This design was run with modified .lib files in place of the original ASAP7 PDK's. Gate delays, capacitances and power were changed (see the excerpt below), so these are not the results of the original ASAP7. The PDK's .lef, .gds and wire RC files are unchanged.

File: config.mk
export PLATFORM = asap7
export DESIGN_NAME = execute_stage
export DESIGN_NICKNAME = d
export VERILOG_FILES = /design/src/rtl/execute_stage_pkg.sv /design/src/rtl/execute_stage_alu.sv /design/src/rtl/execute_stage.sv
export SDC_FILE = /design/constraint.sdc
export NUM_CORES = 1
export LEC_CHECK = 0
export BC_NLDM_LIB_FILES = /design/modified/asap7sc7p5t_AO_RVT_FF_nldm_211120.lib /design/modified/asap7sc7p5t_INVBUF_RVT_FF_nldm_220122.lib /design/modified/asap7sc7p5t_OA_RVT_FF_nldm_211120.lib /design/modified/asap7sc7p5t_SIMPLE_RVT_FF_nldm_211120.lib /design/modified/asap7sc7p5t_SEQ_RVT_FF_nldm_220123.lib
export BUFFER_PORTS_ARGS = -buffer_cell BUFx2_ASAP7_75t_R
export CORE_ASPECT_RATIO = 0.7
export CORE_MARGIN = 0.5
export CORE_UTILIZATION = 55
export CORNER = BC
export DETAILED_ROUTE_END_ITERATION = 16
export PLACE_DENSITY = 0.89
export SYNTH_ARGS = -nofsm -noshare
export SYNTH_HDL_FRONTEND = slang
export SYNTH_SLANG_ARGS = --single-unit
File: constraint.sdc
# times in ps, capacitances in fF
create_clock -name clk -period 1360 [get_ports clk]
set_input_delay 408 -clock clk [delete_from_list [all_inputs] [get_ports clk]]
set_output_delay 408 -clock clk [all_outputs]
set_load 1 [all_outputs]
File: src/rtl/execute_stage_pkg.sv
// Shared types for the RV32I execute stage: ALU ops, operand selects,
// branch funct3 encodings and the forwarding match helper.
package execute_stage_pkg;

  localparam int XLEN_DEFAULT = 32;

  typedef enum logic [3:0] {
    ALU_ADD    = 4'd0,
    ALU_SUB    = 4'd1,
    ALU_AND    = 4'd2,
    ALU_OR     = 4'd3,
    ALU_XOR    = 4'd4,
    ALU_SLL    = 4'd5,
    ALU_SRL    = 4'd6,
    ALU_SRA    = 4'd7,
    ALU_SLT    = 4'd8,
    ALU_SLTU   = 4'd9,
    ALU_PASS_B = 4'd10
  } alu_op_t;

  typedef enum logic [1:0] {
    SRC_A_RS1  = 2'd0,
    SRC_A_PC   = 2'd1,
    SRC_A_ZERO = 2'd2
  } alu_src_a_t;

  typedef enum logic [1:0] {
    SRC_B_RS2  = 2'd0,
    SRC_B_IMM  = 2'd1,
    SRC_B_FOUR = 2'd2
  } alu_src_b_t;

  localparam logic [2:0] F3_BEQ  = 3'b000;
  localparam logic [2:0] F3_BNE  = 3'b001;
  localparam logic [2:0] F3_BLT  = 3'b100;
  localparam logic [2:0] F3_BGE  = 3'b101;
  localparam logic [2:0] F3_BLTU = 3'b110;
  localparam logic [2:0] F3_BGEU = 3'b111;

  // x0 is hardwired, so a producer targeting it never forwards
  function automatic logic fwd_hit(
    input logic       en,
    input logic [4:0] rd,
    input logic [4:0] rs
  );
    return en & (rd == rs) & (rs != 5'd0);
  endfunction

endpackage

File: src/rtl/execute_stage_alu.sv
// Combinational RV32I ALU: op + A + B -> result.
// Unused op codes produce zero.
module execute_stage_alu
  import execute_stage_pkg::*;
#(
  parameter int XLEN = XLEN_DEFAULT
) (
  input  logic [3:0]      op_i,
  input  logic [XLEN-1:0] a_i,
  input  logic [XLEN-1:0] b_i,
  output logic [XLEN-1:0] result_o
);

  logic [4:0] shamt;

  always_comb begin
    result_o = '0;
    shamt    = b_i[4:0];
    case (op_i)
      ALU_ADD:    result_o = a_i + b_i;
      ALU_SUB:    result_o = a_i - b_i;
      ALU_AND:    result_o = a_i & b_i;
      ALU_OR:     result_o = a_i | b_i;
      ALU_XOR:    result_o = a_i ^ b_i;
      ALU_SLL:    result_o = a_i << shamt;
      ALU_SRL:    result_o = a_i >> shamt;
      ALU_SRA:    result_o = $unsigned($signed(a_i) >>> shamt);
      ALU_SLT:    result_o = {{(XLEN-1){1'b0}},
                              $signed(a_i) < $signed(b_i)};
      ALU_SLTU:   result_o = {{(XLEN-1){1'b0}}, a_i < b_i};
      ALU_PASS_B: result_o = b_i;
      default:    result_o = '0;
    endcase
  end

endmodule

File: src/rtl/execute_stage.sv
// RV32I execute stage: forwarding, ALU, branch resolution, EX/MEM register.
// Operand forwarding is built only when EXECUTE_FORWARD_EN is defined.
module execute_stage
  import execute_stage_pkg::*;
#(
  parameter int XLEN = XLEN_DEFAULT
) (
  input  logic            clk,
  input  logic            reset,
  input  logic            ex_valid_i,
  input  logic [3:0]      alu_control_i,
  input  logic [1:0]      alu_src_a_i,
  input  logic [1:0]      alu_src_b_i,
  input  logic            branch_i,
  input  logic            jump_i,
  input  logic            jalr_i,
  input  logic [2:0]      funct3_i,
  input  logic [XLEN-1:0] pc_i,
  input  logic [XLEN-1:0] rd1_i,
  input  logic [XLEN-1:0] rd2_i,
  input  logic [XLEN-1:0] imm_i,
  input  logic [4:0]      rs1_i,
  input  logic [4:0]      rs2_i,
  input  logic [4:0]      rd_i,
  input  logic            reg_write_i,
  input  logic [3:0]      mem_write_i,
  input  logic [1:0]      result_src_i,
  input  logic            mem_fwd_en_i,
  input  logic [4:0]      mem_fwd_rd_i,
  input  logic [XLEN-1:0] mem_fwd_data_i,
  input  logic            wb_fwd_en_i,
  input  logic [4:0]      wb_fwd_rd_i,
  input  logic [XLEN-1:0] wb_fwd_data_i,
  input  logic            mem_stall_i,
  output logic            ex_ready_o,
  output logic            redirect_o,
  output logic [XLEN-1:0] redirect_pc_o,
  output logic            mem_valid_o,
  output logic            mem_reg_write_o,
  output logic [XLEN-1:0] mem_alu_result_o,
  output logic [XLEN-1:0] mem_write_data_o,
  output logic [4:0]      mem_rd_o,
  output logic [3:0]      mem_mem_write_o,
  output logic [1:0]      mem_result_src_o,
  output logic [2:0]      mem_funct3_o
);

  logic [XLEN-1:0] rs1_val;
  logic [XLEN-1:0] rs2_val;
  logic [XLEN-1:0] op_a;
  logic [XLEN-1:0] op_b;
  logic [XLEN-1:0] alu_res;
  logic [XLEN-1:0] jalr_sum;
  logic [XLEN-1:0] target;
  logic            cond;
  logic            live;
  logic            take;

  logic squash_q, squash_d;

  logic            valid_q, valid_d;
  logic            reg_write_q, reg_write_d;
  logic [3:0]      mem_write_q, mem_write_d;
  logic [4:0]      rd_q, rd_d;
  logic [XLEN-1:0] alu_result_q, alu_result_d;
  logic [XLEN-1:0] write_data_q, write_data_d;
  logic [1:0]      result_src_q, result_src_d;
  logic [2:0]      funct3_q, funct3_d;

`ifdef EXECUTE_FORWARD_EN
  // MEM is the younger producer, so it wins over WB
  always_comb begin
    rs1_val = rd1_i;
    rs2_val = rd2_i;
    if (fwd_hit(mem_fwd_en_i, mem_fwd_rd_i, rs1_i))
      rs1_val = mem_fwd_data_i;
    else if (fwd_hit(wb_fwd_en_i, wb_fwd_rd_i, rs1_i))
      rs1_val = wb_fwd_data_i;
    if (fwd_hit(mem_fwd_en_i, mem_fwd_rd_i, rs2_i))
      rs2_val = mem_fwd_data_i;
    else if (fwd_hit(wb_fwd_en_i, wb_fwd_rd_i, rs2_i))
      rs2_val = wb_fwd_data_i;
  end
`else
  logic unused_fwd;

  assign rs1_val    = rd1_i;
  assign rs2_val    = rd2_i;
  assign unused_fwd = ^{rs1_i, rs2_i,
                        mem_fwd_en_i, mem_fwd_rd_i, mem_fwd_data_i,
                        wb_fwd_en_i, wb_fwd_rd_i, wb_fwd_data_i};
`endif

  always_comb begin
    op_a = '0;
    op_b = '0;
    case (alu_src_a_i)
      SRC_A_RS1: op_a = rs1_val;
      SRC_A_PC:  op_a = pc_i;
      default:   op_a = '0;
    endcase
    case (alu_src_b_i)
      SRC_B_RS2:  op_b = rs2_val;
      SRC_B_IMM:  op_b = imm_i;
      SRC_B_FOUR: op_b = XLEN'(4);
      default:    op_b = '0;
    endcase
  end

  execute_stage_alu #(
    .XLEN(XLEN)
  ) u_alu (
    .op_i    (alu_control_i),
    .a_i     (op_a),
    .b_i     (op_b),
    .result_o(alu_res)
  );

  always_comb begin
    cond = 1'b0;
    case (funct3_i)
      F3_BEQ:  cond = (rs1_val == rs2_val);
      F3_BNE:  cond = (rs1_val != rs2_val);
      F3_BLT:  cond = ($signed(rs1_val) < $signed(rs2_val));
      F3_BGE:  cond = ($signed(rs1_val) >= $signed(rs2_val));
      F3_BLTU: cond = (rs1_val < rs2_val);
      F3_BGEU: cond = (rs1_val >= rs2_val);
      default: cond = 1'b0;
    endcase
  end

  assign jalr_sum = rs1_val + imm_i;
  assign target   = jalr_i ? {jalr_sum[XLEN-1:1], 1'b0}
                           : pc_i + imm_i;

  assign live          = ex_valid_i & ~squash_q;
  assign take          = live & (jump_i | jalr_i | (branch_i & cond));
  assign redirect_o    = take & ~mem_stall_i & ~reset;
  assign redirect_pc_o = target;
  assign ex_ready_o    = ~mem_stall_i;

  // The wrong-path instruction sits in ID/EX until a non-stalled edge
  always_comb begin
    squash_d = squash_q;
    if (redirect_o)
      squash_d = 1'b1;
    else if (!mem_stall_i)
      squash_d = 1'b0;
  end

  always_comb begin
    valid_d      = valid_q;
    reg_write_d  = reg_write_q;
    mem_write_d  = mem_write_q;
    rd_d         = rd_q;
    alu_result_d = alu_result_q;
    write_data_d = write_data_q;
    result_src_d = result_src_q;
    funct3_d     = funct3_q;
    if (!mem_stall_i) begin
      valid_d      = live;
      reg_write_d  = live & reg_write_i;
      mem_write_d  = live ? mem_write_i : 4'b0;
      rd_d         = rd_i;
      alu_result_d = alu_res;
      write_data_d = rs2_val;
      result_src_d = result_src_i;
      funct3_d     = funct3_i;
    end
  end

  always_ff @(posedge clk) begin
    if (reset) begin
      squash_q     <= 1'b0;
      valid_q      <= 1'b0;
      reg_write_q  <= 1'b0;
      mem_write_q  <= '0;
      rd_q         <= '0;
      alu_result_q <= '0;
      write_data_q <= '0;
      result_src_q <= '0;
      funct3_q     <= '0;
    end else begin
      squash_q     <= squash_d;
      valid_q      <= valid_d;
      reg_write_q  <= reg_write_d;
      mem_write_q  <= mem_write_d;
      rd_q         <= rd_d;
      alu_result_q <= alu_result_d;
      write_data_q <= write_data_d;
      result_src_q <= result_src_d;
      funct3_q     <= funct3_d;
    end
  end

  assign mem_valid_o      = valid_q;
  assign mem_reg_write_o  = reg_write_q;
  assign mem_mem_write_o  = mem_write_q;
  assign mem_rd_o         = rd_q;
  assign mem_alu_result_o = alu_result_q;
  assign mem_write_data_o = write_data_q;
  assign mem_result_src_o = result_src_q;
  assign mem_funct3_o     = funct3_q;

endmodule

File: asap7_excerpts/config.mk
# From asap7/config.mk (excerpt)
# The design's config.mk overrides what is set with ?=.
export DONT_USE_CELLS          = *x1p*_ASAP7* *xp*_ASAP7*
export DONT_USE_CELLS          += SDF* ICG*
export MIN_ROUTING_LAYER       ?= M2
export MIN_CLK_ROUTING_LAYER   ?= M4
export MAX_ROUTING_LAYER       ?= M7
File: asap7_excerpts/tech.lef
# From asap7/lef/asap7_tech_1x_201209.lef (excerpt)
LAYER M2
  TYPE ROUTING ;
  DIRECTION HORIZONTAL ;
  WIDTH 0.018 ;
  PITCH 0.045 0.036 ;
END M2
LAYER M3
  TYPE ROUTING ;
  DIRECTION VERTICAL ;
  PITCH 0.036 ;
  WIDTH 0.018 ;
END M3
LAYER M4
  TYPE ROUTING ;
  DIRECTION HORIZONTAL ;
  PITCH 0.048 ;
  WIDTH 0.024 ;
END M4
LAYER M5
  TYPE ROUTING ;
  DIRECTION VERTICAL ;
  PITCH 0.048 ;
  WIDTH 0.024 ;
END M5
LAYER M6
  TYPE ROUTING ;
  DIRECTION HORIZONTAL ;
  PITCH 0.064 ;
  WIDTH 0.032 ;
END M6
LAYER M7
  TYPE ROUTING ;
  DIRECTION VERTICAL ;
  PITCH 0.064 ;
  WIDTH 0.032 ;
  TYPE ROUTING ;
  DIRECTION VERTICAL ;
END M7
# From asap7/lef/asap7sc7p5t_28_R_1x_220121a.lef (excerpt)
SITE asap7sc7p5t
  CLASS CORE ;
  SIZE 0.054 BY 0.270 ;
END asap7sc7p5t
File: asap7_excerpts/setRC.tcl
# From asap7/setRC.tcl (excerpt)
# kohm/um and fF/um, for estimates until the routed wires are extracted.
set_layer_rc -layer M2 -resistance 4.62311E-02 -capacitance 1.84542E-01
set_layer_rc -layer M3 -resistance 3.63251E-02 -capacitance 1.53955E-01
set_layer_rc -layer M4 -resistance 2.03083E-02 -capacitance 1.89434E-01
set_layer_rc -layer M5 -resistance 1.93005E-02 -capacitance 1.71593E-01
set_layer_rc -layer M6 -resistance 1.18619E-02 -capacitance 1.76146E-01
set_layer_rc -layer M7 -resistance 1.25311E-02 -capacitance 1.47030E-01
set_wire_rc -signal -resistance 3.23151E-02 -capacitance 1.73323E-01
set_wire_rc -clock -resistance 5.13971E-02 -capacitance 1.44549E-01
File: asap7_excerpts/modified/cells.lib
/* modified .lib: these are not the original PDK's values */
/* Excerpt of the modified library that the flow read. Cells: for some kinds of gate, the type with
   the most total area after synthesis (run 1). It also covers part of the worst setup path after
   synthesis (run 1). Delay tables are given for some arcs of that path, cut to the rows and columns
   near its slews and loads. Of an arc's conditions, only those that set its delay on the path are
   kept. The other tables are samples, cut to their first index points. Units and nominal
   conditions, the same in each file, are given once. Everything else is left out. */
/* /design/modified/asap7sc7p5t_AO_RVT_FF_nldm_211120.lib (modified) */
library (asap7sc7p5t_AO_RVT_FF_nldm_211120) {
  delay_model : table_lookup;
  capacitive_load_unit (1,ff);
  leakage_power_unit : "1pW";
  time_unit : "1ps";
  voltage_unit : "1V";
  nom_voltage : 0.77;
  lu_table_template (delay_template_7x7_x1) {
    variable_1 : input_net_transition;
    variable_2 : total_output_net_capacitance;
  }
  power_lut_template (power_template_7x7_x1) {
    variable_1 : input_transition_time;
    variable_2 : total_output_net_capacitance;
  }
  cell (AO21x1_ASAP7_75t_R) {
    area : 0.08748;
    leakage_power () {
      value : 114.821;
    }
    pin (Y) {
      direction : output;
      function : "(A1 * A2) + (B)";
      timing () {
        related_pin : "A2";
        timing_sense : positive_unate;
        timing_type : combinational;
        cell_rise (delay_template_7x7_x1) {
          index_1 ("5, 10, 20");
          index_2 ("0.72, 1.44");
          values ( \
            "9.9124, 11.7287", \
            "11.0184, 12.8322", \
            "12.7546, 14.6129" \
          );
        }
      }
      internal_power () {
        related_pin : "B";
        when : "(!A1 * !A2)";
        rise_power (power_template_7x7_x1) {
          index_1 ("5, 10");
          index_2 ("0.72, 1.44");
          values ( \
            "0.179371, 0.187809", \
            "0.170758, 0.177702" \
          );
        }
      }
    }
    pin (A1) {
      direction : input;
      capacitance : 0.613808;
      rise_capacitance : 0.613808;
      fall_capacitance : 0.605481;
    }
    pin (A2) {
      direction : input;
      capacitance : 0.627831;
      rise_capacitance : 0.627831;
      fall_capacitance : 0.627661;
    }
    pin (B) {
      direction : input;
      capacitance : 0.628118;
      rise_capacitance : 0.62055;
      fall_capacitance : 0.628118;
    }
  }
}
/* /design/modified/asap7sc7p5t_INVBUF_RVT_FF_nldm_220122.lib (modified) */
library (asap7sc7p5t_INVBUF_RVT_FF_nldm_211120) {
  lu_table_template (delay_template_7x7_x1) {
    variable_1 : input_net_transition;
    variable_2 : total_output_net_capacitance;
  }
  cell (BUFx2_ASAP7_75t_R) {
    area : 0.0729;
    leakage_power () {
      value : 71.3225;
    }
    pin (Y) {
      direction : output;
      function : "A";
      timing () {
        related_pin : "A";
        timing_sense : positive_unate;
        timing_type : combinational;
        cell_rise (delay_template_7x7_x1) {
          index_1 ("5, 10");
          index_2 ("1.44, 2.88, 5.76");
          values ( \
            "12.1913, 14.3885, 18.2846", \
            "13.6562, 15.8478, 19.7462" \
          );
        }
      }
    }
    pin (A) {
      direction : input;
      capacitance : 0.542419;
      rise_capacitance : 0.542419;
      fall_capacitance : 0.542104;
    }
  }
  cell (INVx1_ASAP7_75t_R) {
    area : 0.04374;
    leakage_power () {
      value : 39.1394;
    }
    pin (Y) {
      direction : output;
      function : "!A";
      timing () {
        related_pin : "A";
        timing_sense : negative_unate;
        timing_type : combinational;
        cell_fall (delay_template_7x7_x1) {
          index_1 ("40, 80");
          index_2 ("0.72, 1.44");
          values ( \
            "12.7174, 17.7027", \
            "15.7843, 22.474" \
          );
        }
      }
    }
    pin (A) {
      direction : input;
      capacitance : 0.608507;
      rise_capacitance : 0.608473;
      fall_capacitance : 0.608507;
    }
  }
}
/* /design/modified/asap7sc7p5t_OA_RVT_FF_nldm_211120.lib (modified) */
library (asap7sc7p5t_OA_RVT_FF_nldm_211120) {
  lu_table_template (delay_template_7x7_x1) {
    variable_1 : input_net_transition;
    variable_2 : total_output_net_capacitance;
  }
  cell (OA211x2_ASAP7_75t_R) {
    area : 0.11664;
    leakage_power () {
      value : 134.041;
    }
    pin (Y) {
      direction : output;
      function : "(A1 * B * C) + (A2 * B * C)";
      timing () {
        related_pin : "A1";
        timing_sense : positive_unate;
        timing_type : combinational;
        cell_rise (delay_template_7x7_x1) {
          index_1 ("5, 10");
          index_2 ("1.44, 2.88");
          values ( \
            "20.327, 23.3557", \
            "21.8176, 24.7459" \
          );
        }
      }
    }
    pin (A1) {
      direction : input;
      capacitance : 0.416698;
      rise_capacitance : 0.413212;
      fall_capacitance : 0.416698;
    }
    pin (A2) {
      direction : input;
      capacitance : 0.439223;
      rise_capacitance : 0.438952;
      fall_capacitance : 0.439223;
    }
    pin (B) {
      direction : input;
      capacitance : 0.336503;
      rise_capacitance : 0.336503;
      fall_capacitance : 0.331324;
    }
    pin (C) {
      direction : input;
      capacitance : 0.344391;
      rise_capacitance : 0.344391;
      fall_capacitance : 0.338139;
    }
  }
}
/* /design/modified/asap7sc7p5t_SIMPLE_RVT_FF_nldm_211120.lib (modified) */
library (asap7sc7p5t_SIMPLE_RVT_FF_nldm_250407) {
  lu_table_template (delay_template_7x7) {
    variable_1 : input_net_transition;
    variable_2 : total_output_net_capacitance;
  }
  power_lut_template (power_template_7x7) {
    variable_1 : input_transition_time;
    variable_2 : total_output_net_capacitance;
  }
  cell (AND2x2_ASAP7_75t_R) {
    area : 0.08748;
    cell_leakage_power : 79.5089;
    leakage_power () {
      value : 79.5089;
    }
    pin (Y) {
      direction : output;
      function : "(A * B)";
      timing () {
        related_pin : "A";
        timing_sense : positive_unate;
        timing_type : combinational;
        cell_fall (delay_template_7x7) {
          index_1 ("5, 10, 20");
          index_2 ("1.44, 2.88");
          values ( \
            "16.2678, 18.7496", \
            "18.1388, 20.6207", \
            "21.7973, 24.2804" \
          );
        }
      }
      internal_power () {
        related_pin : "B";
        rise_power (power_template_7x7) {
          index_1 ("5, 10");
          index_2 ("1.44, 2.88");
          values ( \
            "0.814238, 0.841429", \
            "0.801926, 0.825693" \
          );
        }
      }
    }
    pin (A) {
      direction : input;
      capacitance : 0.435456;
      rise_capacitance : 0.435456;
      fall_capacitance : 0.426762;
    }
    pin (B) {
      direction : input;
      capacitance : 0.444298;
      rise_capacitance : 0.443627;
      fall_capacitance : 0.444298;
    }
  }
  cell (MAJx2_ASAP7_75t_R) {
    area : 0.13122;
    cell_leakage_power : 125.764;
    leakage_power () {
      value : 125.764;
    }
    pin (Y) {
      direction : output;
      function : "(A * B) + (A * C) + (B * C)";
      timing () {
        related_pin : "C";
        timing_sense : positive_unate;
        timing_type : combinational;
        when : "(!A * B)";
        cell_fall (delay_template_7x7) {
          index_1 ("10, 20, 40");
          index_2 ("1.44, 2.88");
          values ( \
            "27.7075, 31.0894", \
            "30.9559, 34.3306", \
            "36.1961, 39.6607" \
          );
        }
      }
    }
    pin (A) {
      direction : input;
      capacitance : 0.554475;
      rise_capacitance : 0.554475;
      fall_capacitance : 0.554218;
    }
    pin (B) {
      direction : input;
      capacitance : 1.05059;
      rise_capacitance : 1.04131;
      fall_capacitance : 1.05059;
    }
    pin (C) {
      direction : input;
      capacitance : 0.90473;
      rise_capacitance : 0.902588;
      fall_capacitance : 0.90473;
    }
  }
  cell (NAND2x1_ASAP7_75t_R) {
    area : 0.08748;
    cell_leakage_power : 92.739;
    leakage_power () {
      value : 92.739;
    }
    pin (Y) {
      direction : output;
      function : "(!A) + (!B)";
      timing () {
        related_pin : "A";
        timing_sense : negative_unate;
        timing_type : combinational;
        cell_rise (delay_template_7x7) {
          index_1 ("5, 10");
          index_2 ("0.72, 1.44, 2.88");
          values ( \
            "5.81621, 7.3179, 10.237", \
            "7.04549, 8.55615, 11.4951" \
          );
        }
      }
    }
    pin (A) {
      direction : input;
      capacitance : 0.798445;
      rise_capacitance : 0.798445;
      fall_capacitance : 0.773529;
    }
    pin (B) {
      direction : input;
      capacitance : 0.799607;
      rise_capacitance : 0.798416;
      fall_capacitance : 0.799607;
    }
  }
  cell (NOR2x1_ASAP7_75t_R) {
    area : 0.08748;
    cell_leakage_power : 34.4047;
    leakage_power () {
      value : 34.4047;
    }
    pin (Y) {
      direction : output;
      function : "(!A * !B)";
      timing () {
        related_pin : "A";
        timing_sense : negative_unate;
        timing_type : combinational;
        cell_rise (delay_template_7x7) {
          index_1 ("5, 10");
          index_2 ("0.72, 1.44");
          values ( \
            "5.28561, 6.75721", \
            "6.23502, 7.75359" \
          );
        }
      }
    }
    pin (A) {
      direction : input;
      capacitance : 1.03497;
      rise_capacitance : 1.00011;
      fall_capacitance : 1.03497;
    }
    pin (B) {
      direction : input;
      capacitance : 1.04898;
      rise_capacitance : 1.04898;
      fall_capacitance : 1.04712;
    }
  }
  cell (OR2x2_ASAP7_75t_R) {
    area : 0.08748;
    cell_leakage_power : 77.9633;
    leakage_power () {
      value : 77.9633;
    }
    pin (Y) {
      direction : output;
      function : "(A) + (B)";
      timing () {
        related_pin : "A";
        timing_sense : positive_unate;
        timing_type : combinational;
        cell_rise (delay_template_7x7) {
          index_1 ("5, 10, 20");
          index_2 ("1.44, 2.88");
          values ( \
            "12.1411, 14.1431", \
            "13.4677, 15.4646", \
            "15.968, 17.9648" \
          );
        }
      }
    }
    pin (A) {
      direction : input;
      capacitance : 0.591343;
      rise_capacitance : 0.578356;
      fall_capacitance : 0.591343;
    }
    pin (B) {
      direction : input;
      capacitance : 0.589203;
      rise_capacitance : 0.589203;
      fall_capacitance : 0.588615;
    }
  }
  cell (XNOR2x2_ASAP7_75t_R) {
    area : 0.16038;
    cell_leakage_power : 108.055;
    leakage_power () {
      value : 108.055;
    }
    pin (Y) {
      direction : output;
      function : "(A * B) + (!A * !B)";
      timing () {
        related_pin : "B";
        timing_sense : non_unate;
        timing_type : combinational;
        cell_rise (delay_template_7x7) {
          index_1 ("5, 10");
          index_2 ("1.44, 2.88");
          values ( \
            "27.5813, 30.6728", \
            "29.5773, 32.6592" \
          );
        }
      }
    }
    pin (A) {
      direction : input;
      capacitance : 0.919904;
      rise_capacitance : 0.914455;
      fall_capacitance : 0.919904;
    }
    pin (B) {
      direction : input;
      capacitance : 0.862189;
      rise_capacitance : 0.862189;
      fall_capacitance : 0.780484;
    }
  }
}
/* /design/modified/asap7sc7p5t_SEQ_RVT_FF_nldm_220123.lib (modified) */
library (asap7sc7p5t_SEQ_RVT_FF_nldm_220123) {
  lu_table_template (delay_template_7x7) {
    variable_1 : input_net_transition;
    variable_2 : total_output_net_capacitance;
  }
  power_lut_template (passive_power_template_7x1) {
    variable_1 : input_transition_time;
  }
  cell (DFFHQNx1_ASAP7_75t_R) {
    area : 0.2916;
    leakage_power () {
      value : 185.359;
    }
    pin (QN) {
      direction : output;
      function : "IQN";
      timing () {
        related_pin : "CLK";
        timing_sense : non_unate;
        timing_type : rising_edge;
        cell_rise (delay_template_7x7) {
          index_1 ("5, 10, 20");
          index_2 ("0.72, 1.44");
          values ( \
            "37.8055, 41.5365", \
            "39.5671, 43.2536", \
            "42.4387, 46.172" \
          );
        }
      }
    }
    pin (CLK) {
      direction : input;
      capacitance : 0.464589;
      rise_capacitance : 0.46053;
      fall_capacitance : 0.464589;
      internal_power () {
        when : "(!D * !QN)";
        fall_power (passive_power_template_7x1) {
          index_1 ("5, 10");
          values ( \
            "0.817531, 0.810932" \
          );
        }
      }
    }
    pin (D) {
      direction : input;
      capacitance : 0.553001;
      rise_capacitance : 0.553001;
      fall_capacitance : 0.551138;
    }
    ff (IQN,IQNN) {
      clocked_on : "CLK";
      next_state : "!D";
    }
  }
}
# results with the modified .lib
# Word-level counts from Yosys, hierarchy flattened
# Index checks and enable logic that the tools add are counted.
[op_classes]
n_addsub = 4
order_cmp = 6
eq_ne = 21
n_shift = 3
n_mux = 8
n_bitwise = 14
n_reduce_logical = 4
[ops]
columns = ["op", "count"]
rows = [
  ["case mux 32 bit (11 select lines)", 1],
  ["< comparator 32 bit", 4],
  ["adder 32 bit", 3],
  ["case mux 32 bit (3 select lines)", 1],
  ["greater-or-equal comparator 32 bit", 2],
  ["case mux 32 bit (2 select lines)", 1],
  ["AND 32 bit", 1],
  ["== test 32 bit", 1],
  ["two-way mux 32 bit", 1],
  ["!= test 32 bit", 1],
  ["bitwise OR 32 bit", 1],
  ["<< shifter 32 x 5 -> 32 bit", 1],
  [">> shifter 32 x 5 -> 32 bit", 1],
  [">>> shifter 32 x 5 -> 32 bit", 1],
  ["subtractor 32 bit", 1],
  ["bitwise XOR 32 bit", 1],
  ["== test 4 x 3 -> 1 bit, second input constant", 4],
  ["== test 3 bit, second input constant", 4],
  ["== test 4 bit, second input constant", 3],
  ["== test 4 x 2 -> 1 bit, second input constant", 2],
  ["AND 1 bit", 6],
  ["case mux 1 bit (6 select lines)", 1],
  ["== test 2 x 1 -> 1 bit, second input constant", 2],
  ["== test 4 x 1 -> 1 bit, second input constant", 1],
  ["other kinds (10)", 15],
]
[totals]
register_bits = 81
inputBits = 244
output_inout_bits = 114
wordCells = 69

# Depth between registers and ports, before layout
# Gate-level depths: netlist (run 1).
[depth]
depth_word = 8
mapped_depth = 17
ltp_nobuf = 13

# By module
# Synthesis (run 1) repeated with hierarchy kept, for this count alone.
[hier_totals]
hier_cells = 2868
hier_area_um2 = 304.372
[by_module_without_submodules]
columns = ["mod", "n_inst", "cells_each", "area_each_um2", "seq_area_each_um2"]
rows = [
  ["execute_stage", 1, 1442, 156.779, 23.620],
  ["execute_stage_alu", 1, 1426, 147.593, 0.000],
]

# Least setup slack after synthesis (run 1)
# Ideal clock, no wire load.
[synth_path]
kind = "input to output"
startpoint = "in imm_i[0]"
endpoint = "out redirect_pc_o[14]"
arrival_time_ps = 686.4
t_required_ps = 952.0
path_slack_ps = 265.6
path_stages = 12
n_path_buf = 0
path_cell_list = "AND2x2 > FAx1 > INVx1 > MAJx2 > MAJx2 > AO221x1 > AO21x1 > MAJx2 > MAJx2 > XNOR2x2 > AO21x1 > XNOR2x2"
[synth_via]
elab_chain_cells = 2
elab_cells_between_ends = 3
cone_classes = "add/sub (2); mux (1)"
[synth_rtl]
columns = ["item", "line", "text"]
rows = [
  ["start, declared", "execute_stage.sv:21", "input logic [XLEN-1:0] imm_i,"],
  ["adder 32 bit, on equally long branches", "execute_stage.sv:134, execute_stage.sv:132", ""],
  ["two-way mux 32 bit (*)", "execute_stage.sv:133", "assign target = jalr_i ? {jalr_sum[XLEN-1:1], 1'b0}"],
  ["end, declared", "execute_stage.sv:37", "output logic [XLEN-1:0] redirect_pc_o,"],
]
# Every way passes the cells marked *; elsewhere a longest branch is shown, timed or not.

# Worst setup path in the final report (run 1)
# Same ends and word-level chain as after synthesis.

# Cells and area after synthesis (run 1), for the excerpt's cell types
[synth_cell_usage]
columns = ["lib_cell", "count", "total_area_um2"]
rows = [
  ["AND2x2", 282, 24.669],
  ["AO21x1", 276, 24.144],
  ["DFFHQNx1", 81, 23.620],
  ["OA211x2", 200, 23.328],
  ["MAJx2", 168, 22.045],
  ["XNOR2x2", 137, 21.972],
  ["BUFx2", 264, 19.246],
  ["NAND2x1", 173, 15.134],
  ["OR2x2", 119, 10.410],
  ["INVx1", 182, 7.961],
  ["NOR2x1", 44, 3.849],
  ["types not in the excerpt (37)", 926, 116.553],
  ["all cells", 2852, 312.931],
]

# Worst setup path after synthesis (run 1), arc by arc
# Ideal clock, no wire load.
[synth_path_start]
kind = "input to output"
port_arrival_ps = 408.0
[synth_path_arcs]
columns = ["lib_cell", "pins", "edges", "in_slew_ps", "fanout", "output_load_fF", "arc_delay_ps", "t_out_ps"]
rows = [
  ["AND2x2", "A to Y", "fall to fall", 0.0, 1, 1.39, 14.3, 422.3],
  ["FAx1", "CI to CON", "fall to rise", 7.9, 2, 1.53, 24.8, 447.1],
  ["INVx1", "A to Y", "rise to fall", 43.8, 1, 0.90, 14.3, 461.4],
  ["MAJx2", "C to Y", "fall to fall", 18.3, 1, 0.90, 29.1, 490.6],
  ["MAJx2", "C to Y", "fall to fall", 10.0, 3, 1.91, 28.8, 519.4],
  ["AO221x1", "B2 to Y", "fall to fall", 13.3, 3, 2.62, 22.3, 541.7],
  ["AO21x1", "A2 to Y", "fall to fall", 14.3, 4, 3.32, 18.4, 560.1],
  ["MAJx2", "C to Y", "fall to fall", 15.5, 1, 0.90, 28.2, 588.3],
  ["MAJx2", "C to Y", "fall to fall", 10.0, 1, 0.78, 26.2, 614.5],
  ["XNOR2x2", "B to Y", "fall to rise", 9.6, 1, 0.63, 27.7, 642.2],
  ["AO21x1", "A2 to Y", "rise to rise", 9.2, 1, 0.86, 11.2, 653.4],
  ["XNOR2x2", "B to Y", "rise to fall", 7.1, 1, 1.00, 33.0, 686.4],
]
[synth_path_end]
arrival_time_ps = 686.4
t_required_ps = 952.0
path_slack_ps = 265.6

# results with the modified .lib
==> results.cfg, run 1 <==
[synth]
syn_inst = 2852
synth_nets = 3099
ys_seq_area_share_pct = 7.55
yosysMostFrequentCell = AND2x2
netlist_area_um2 = 313
synthArstFlopShare_pct = 0
yosysTopAreaCellShare_pct = 7.88
avgSynthCellArea_um2 = 0.110
ys_ff_latch = 81
synth_top_cells_by_count = AND2x2, AO21x1, BUFx2, OA211x2, INVx1
synth_flop_cell = DFFHQNx1
yosysUniqueCellTypes = 48
synth_top_area_cell = AND2x2
synth_warnings = 1
ys_top_cells_by_area = AND2x2, AO21x1, DFFHQNx1

[cts]
cts_max_level = 3
numCtsBuffers = 9
tritoncts = built
post_cts_resized = 0
clkTransAtPathRegs_ps = 14
clkSinkCount = 81
holdBufCountCts = 0
cts_root_buf = BUFx8
cts_buffer_depth = 2
clk_latency_ps = 43
cts_setup_buffers = 0

[place]
port_buffers = 271
placed_area_um2 = 318
hpwl_um = 7710
place_congestion = 0.758

[route]
route.detailed.drc = 0
wl_per_cell_um = 3.20
wl_m2_um = 2710
m3_length_um = 4210
wl_m4_um = 2360
wl_um = 9770
dr.pass1.iters = 5
vias_per_cell = 9.67
ant_nets = 0
drtIter0Drc = 1112
vias = 29526

[job]
max-cap-violations = 0

[sta]
setup_violations = 0
setup_tns_ps = 0
fin_crit_sh_pct = 84.6
final.setup_skew_ps = 2.43
slew_violations = 0
slew_headroom_pct = 27.9
tightest_slew_ps = 231
period_needed_ps = 1150
hold_viol_final = 0
rsz0062_at_grt = false
max_freq_ghz = 0.869

[global_routing]
grt_remaining_overflow = 0
grt_use_total_pct = 18.3
grt_max_degree = 76
grt_pass1_vias = 24617
grt_pass1_wl_um = 14000

[worst_hold_path]
hp-class = reg2reg
worst_hold_startpoint = mem_alu_result_o[11]$_SDFFE_PP0N_
hold_depth = 1
min_to = mem_alu_result_o[11]$_SDFFE_PP0N_

[setup_path]
r2r_cells = 6
worstPathRequired_ps = 952
reg2reg_slack_ps = 1222
r2r-end = mem_alu_result_o[31]$_SDFFE_PP0N_
r2r-start = mem_alu_result_o[31]$_SDFFE_PP0N_
crit_path_end_kind = primary output
cp_max_fo = 7
critPathLaunchType = input port
criticalPathCategory = in2out
critPathArrivalTime_ps = 742

[final_layout]
antenna_cells = 0
fill_cells = 2869
area_growth_pct = 2.60
fin_nets = 3111
stdcell_area_um2 = 321
drive_gt1_share_pct = 51.9

[die]
boundaryPins = 358
row_count = 73
coreArea_um2 = 561
die_h_um = 21.0
initial_utilization_pct = 55.8
die_x_um = 29.5
die-area_um2 = 618

[power_and_ir_drop]
ir_worst_vdd_mv = 0.809
power.leakage_nw = 230
powerDensity_nw_per_um2 = 1960
power.total_mw = 0.628

[status]
outcome = completed
==> sequential cells by signal, summed over array words and instances, names as in the netlist <==
name and flops:
mem_rd_o 5, mem_valid_o 1, mem_mem_write_o 4, mem_write_data_o 32
mem_reg_write_o 1, squash_q 1, mem_alu_result_o 32, mem_result_src_o 2
mem_funct3_o 3
==> worst max-delay path, stage by stage <==
cell	delay [ps]
BUFx2	15
AND2x2	20
FAx1	26
INVx1	16
MAJx2	32
MAJx2	32
AO221x1	24
AO21x1	22
MAJx2	31
MAJx2	26
XNOR2x2	29
AO21x1	12
XNOR2x2	33
BUFx2	14
==> layer usage <==
layer	up-vias	track usage [%]	share of wire, %
M1	10240	-	-
M2	14947	39.8	28
M3	3701	33.2	43
M4	569	12.2	24
M5	67	4.54	4.5
M6	2	0	0.54
M7	-	0	0
==> power by group <==
group	leakage, nW	total [mW]	switching [mW]	internal (mW)
clock	1.83	0.0760	0.0383	0.0377
combinational	212	0.441	0.197	0.244
sequential	16.0	0.111	0.00246	0.109
==> final cells by class <==
cell class | instances | area [µm²] | area share, %
clock buffers | 9 | 1.57 | 0.490
clock inverters | 7 | 1.31 | 0.409
inverters | 185 | 8.24 | 2.57
multi-input cells | 2300 | 260 | 80.9
flip-flops and latches | 81 | 23.6 | 7.36
well taps | 183 | 5.34 | 1.66
repair buffers | 287 | 21.3 | 6.64
==> metrics by stage <==
stage               hold slack [ps]  setup slack, ps  util (%)  instances
floorplan                      39.7              266         -       2852
global placement               41.5              216      56.7       3036
global route                   43.6              206      57.2       3052
finish                         41.9              210      57.2       3052
CTS                            42.4              213      57.2       3052
detailed placement             41.8              213      56.7       3036
==> placed cells by master (no fill, tap or decap), drive strengths merged, types with 55 or more instances in the layout <==
cell,n
XOR2,84
OR2,119
INV,189
AND3,80
OA21,117
AOI21,55
NAND2,173
OA211,200
DFFHQN,81
OR3,99
XNOR2,147
AO21,278
AO221,101
MAJ,168
OAI21,69
AND2,291
BUF,296
==> worst max-delay path by stage <==
stage | depth (start not counted) | endpoint | slack [ps] | start
after floorplan | 12 | redirect_pc_o[14] | 266 | imm_i[0]
after global placement | 14 | redirect_pc_o[14] | 216 | imm_i[0]
after detailed placement | 14 | redirect_pc_o[14] | 213 | imm_i[0]
after CTS | 14 | redirect_pc_o[14] | 213 | imm_i[0]
after global routing | 14 | redirect_pc_o[14] | 206 | imm_i[0]
final | 14 | redirect_pc_o[14] | 210 | imm_i[0]
==> kinds of logic after synthesis <==
logic type	synth area share, %
and+or+nand+nor	26.9
xor gates and xnor gates	11.9
buffers and inverters	9.48
adders and majority gates	7.24
DFF	7.55
AOI/OAI and AO/OA	37.0
Power figures use the tool's default switching activity.
==> run 2: changes to the inputs <==
--- a/config.mk
+++ b/config.mk
@@ -9,10 +9,10 @@
 export BUFFER_PORTS_ARGS = -buffer_cell BUFx2_ASAP7_75t_R
 export CORE_ASPECT_RATIO = 0.7
 export CORE_MARGIN = 0.5
-export CORE_UTILIZATION = 55
+export CORE_UTILIZATION = 54
 export CORNER = BC
 export DETAILED_ROUTE_END_ITERATION = 16
-export PLACE_DENSITY = 0.89
+export PLACE_DENSITY = 0.9
 export SYNTH_ARGS = -nofsm -noshare
 export SYNTH_HDL_FRONTEND = slang
 export SYNTH_SLANG_ARGS = --single-unit
==> constraint.sdc (replaced) <==
# times in ps, capacitances in fF
create_clock -name clk -period 1037 [get_ports clk]
set_input_delay 311.1 -clock clk [delete_from_list [all_inputs] [get_ports clk]]
set_output_delay 311.1 -clock clk [all_outputs]
set_load 1 [all_outputs]
# results with the modified .lib
==> run 2 against run 1 <==
  * Core utilization fell by 1.2 points
  * Critical path type unchanged
  * Largest power group unchanged
  * Via count rose by 0.20%
  * Cell area rose by 0.18%
  * Die area rose by 1.8%
  * Sequential power rose by 32%
  * Clock power rose by 36%
  * Count of clock-buffer cells in the layout did not move
  * Sequential cell count did not move
==> results.cfg, run 2 (synthesized netlist as in run 1, its figures left out) <==
[die]
coreArea_um2 = 574
initial_utilization_pct = 54.5
boundaryPins = 358
die-area_um2 = 629
die_h_um = 21.1
die_x_um = 29.8
row_count = 74

[global_routing]
grt_use_total_pct = 17.8
grt_pass1_vias = 24852
grt_remaining_overflow = 0
grt_pass1_wl_um = 14000
grt_max_degree = 80

[route]
vias_per_cell = 9.67
wl_um = 9750
route.detailed.drc = 0
dr.pass1.iters = 6
ant_nets = 0
wl_m4_um = 2240
vias = 29586
drtIter0Drc = 1137
wl_per_cell_um = 3.19
m3_length_um = 4210
wl_m2_um = 2740
top_layer_used = M7

[power_and_ir_drop]
powerDensity_nw_per_um2 = 2570
power.total_mw = 0.827
ir_worst_vdd_mv = 1.25
power.leakage_nw = 230

[cts]
tritoncts = built
clkTransAtPathRegs_ps = 12
clk_latency_ps = 43
numCtsBuffers = 9
cts_root_buf = BUFx8
clkSinkCount = 81
holdBufCountCts = 0
cts_setup_buffers = 0
cts_max_level = 3
cts_buffer_depth = 2
post_cts_resized = 0

[sta]
final.setup_skew_ps = 3.11
setup_tns_ps = 0
rsz0062_at_grt = false
whs_ps = 41.7
tightest_slew_ps = 245
fin_crit_sh_pct = 92.2
finalWorstSetupSlack_ps = 81.1
period_needed_ps = 956
setup_violations = 0
hold_viol_final = 0
slew_violations = 0
slew_headroom_pct = 23.6
max_freq_ghz = 1.05

[place]
port_buffers = 271
place_ws_ps = 84.1
hpwl_um = 7720
place_congestion = 0.744

[final_layout]
final_common_cell = AND2x2
seq_area_um2 = 23.6
drive_gt1_share_pct = 52.0
fin_nets = 3115
multiInputGateArea_um2 = 260
area_growth_pct = 2.78
layout_common_cells = AND2x2, AO21x1, BUFx2, OA211x2, INVx1
fill_cells = 2853
antenna_cells = 0

[setup_path]
reg2reg_slack_ps = 896
cp_max_fo = 7
critPathArrivalTime_ps = 645
cp_cell_sequence = BUFx2 > AND2x2 > FAx1 > INVx1 > MAJx2 > MAJx2 > AO221x1 > AO21x1 > MAJx2 > MAJx2 > XNOR2x2 > AO21x1 > XNOR2x2 > BUFx2
crit_path_frequent_cell = MAJx2
criticalPathCategory = in2out
cp_slowest_stage_delay_ps = 33
cp_slowest_cell = XNOR2x2
crit_family = adder cells
critPathLaunchType = input port
path_buf_inv = 3
crit_path_end_kind = primary output
worstPathRequired_ps = 726

[job]
max-cap-violations = 0

[status]
outcome = completed

[worst_hold_path]
hp-class = reg2reg
[run 2: cell types whose count changed in the layout (fill, tap and decap cells not counted), moves of 2 or more]
cell	previous run	this run
CKINVDCx6p67	0	2
BUFx3	13	17
INVx3	4	2
CKINVDCx5p33	2	0
[run 2: through the flow]
stage / cells / area (µm²) / util, %
2_1_floorplan: 2852 / 313 / -
3_5_place_dp: 3043 / 319 / 55.5
5_1_grt: 3059 / 322 / 56.0
4_1_cts: 3059 / 322 / 56.0
3_3_place_gp: 3043 / 319 / 55.5
6_report: 3059 / 322 / 56.0
[run 2: area by class of cell]
class / count / area share (%)
timing repair buffer: 291 / 6.74
clock inverter: 7 / 0.449
multi-input combinational: 2300 / 80.7
sequential: 81 / 7.34
inverter: 185 / 2.56
clock buffer: 9 / 0.490
tap: 186 / 1.69
[run 2: final timing paths]
| path | start | endpoint | cells past startpoint |
|---|---|---|---|
| hold / removal | mem_alu_result_o[16]$_SDFFE_PP0N_ | mem_alu_result_o[16]$_SDFFE_PP0N_ | 1 |
| hold reg to reg | mem_alu_result_o[16]$_SDFFE_PP0N_ | mem_alu_result_o[16]$_SDFFE_PP0N_ | 1 |
| setup / recovery | imm_i[0] | redirect_pc_o[14] | 14 |
| setup reg to reg | mem_alu_result_o[31]$_SDFFE_PP0N_ | mem_alu_result_o[31]$_SDFFE_PP0N_ | 6 |
[run 2: routing by layer]
metal,up-vias,track usage [%]
M7,-,0.115
M6,2,1.16
M2,14902,39.2
M3,3789,32.3
M1,10248,-
M5,74,4.47
M4,571,10.6
[run 2: worst register-to-register path: stages (launching register included)]
cell,delay (ps)
DFFHQNx1,45
INVx1,16
OA21x2,19
AND3x1,18
OA211x2,22
AOI21x1,6
OAI21x1,6
[run 2: report_power, final]
group,internal [mW],switching [mW],total (mW)
clock,0.0509,0.0518,0.103
combinational,0.320,0.259,0.578
sequential,0.142,0.00325,0.146
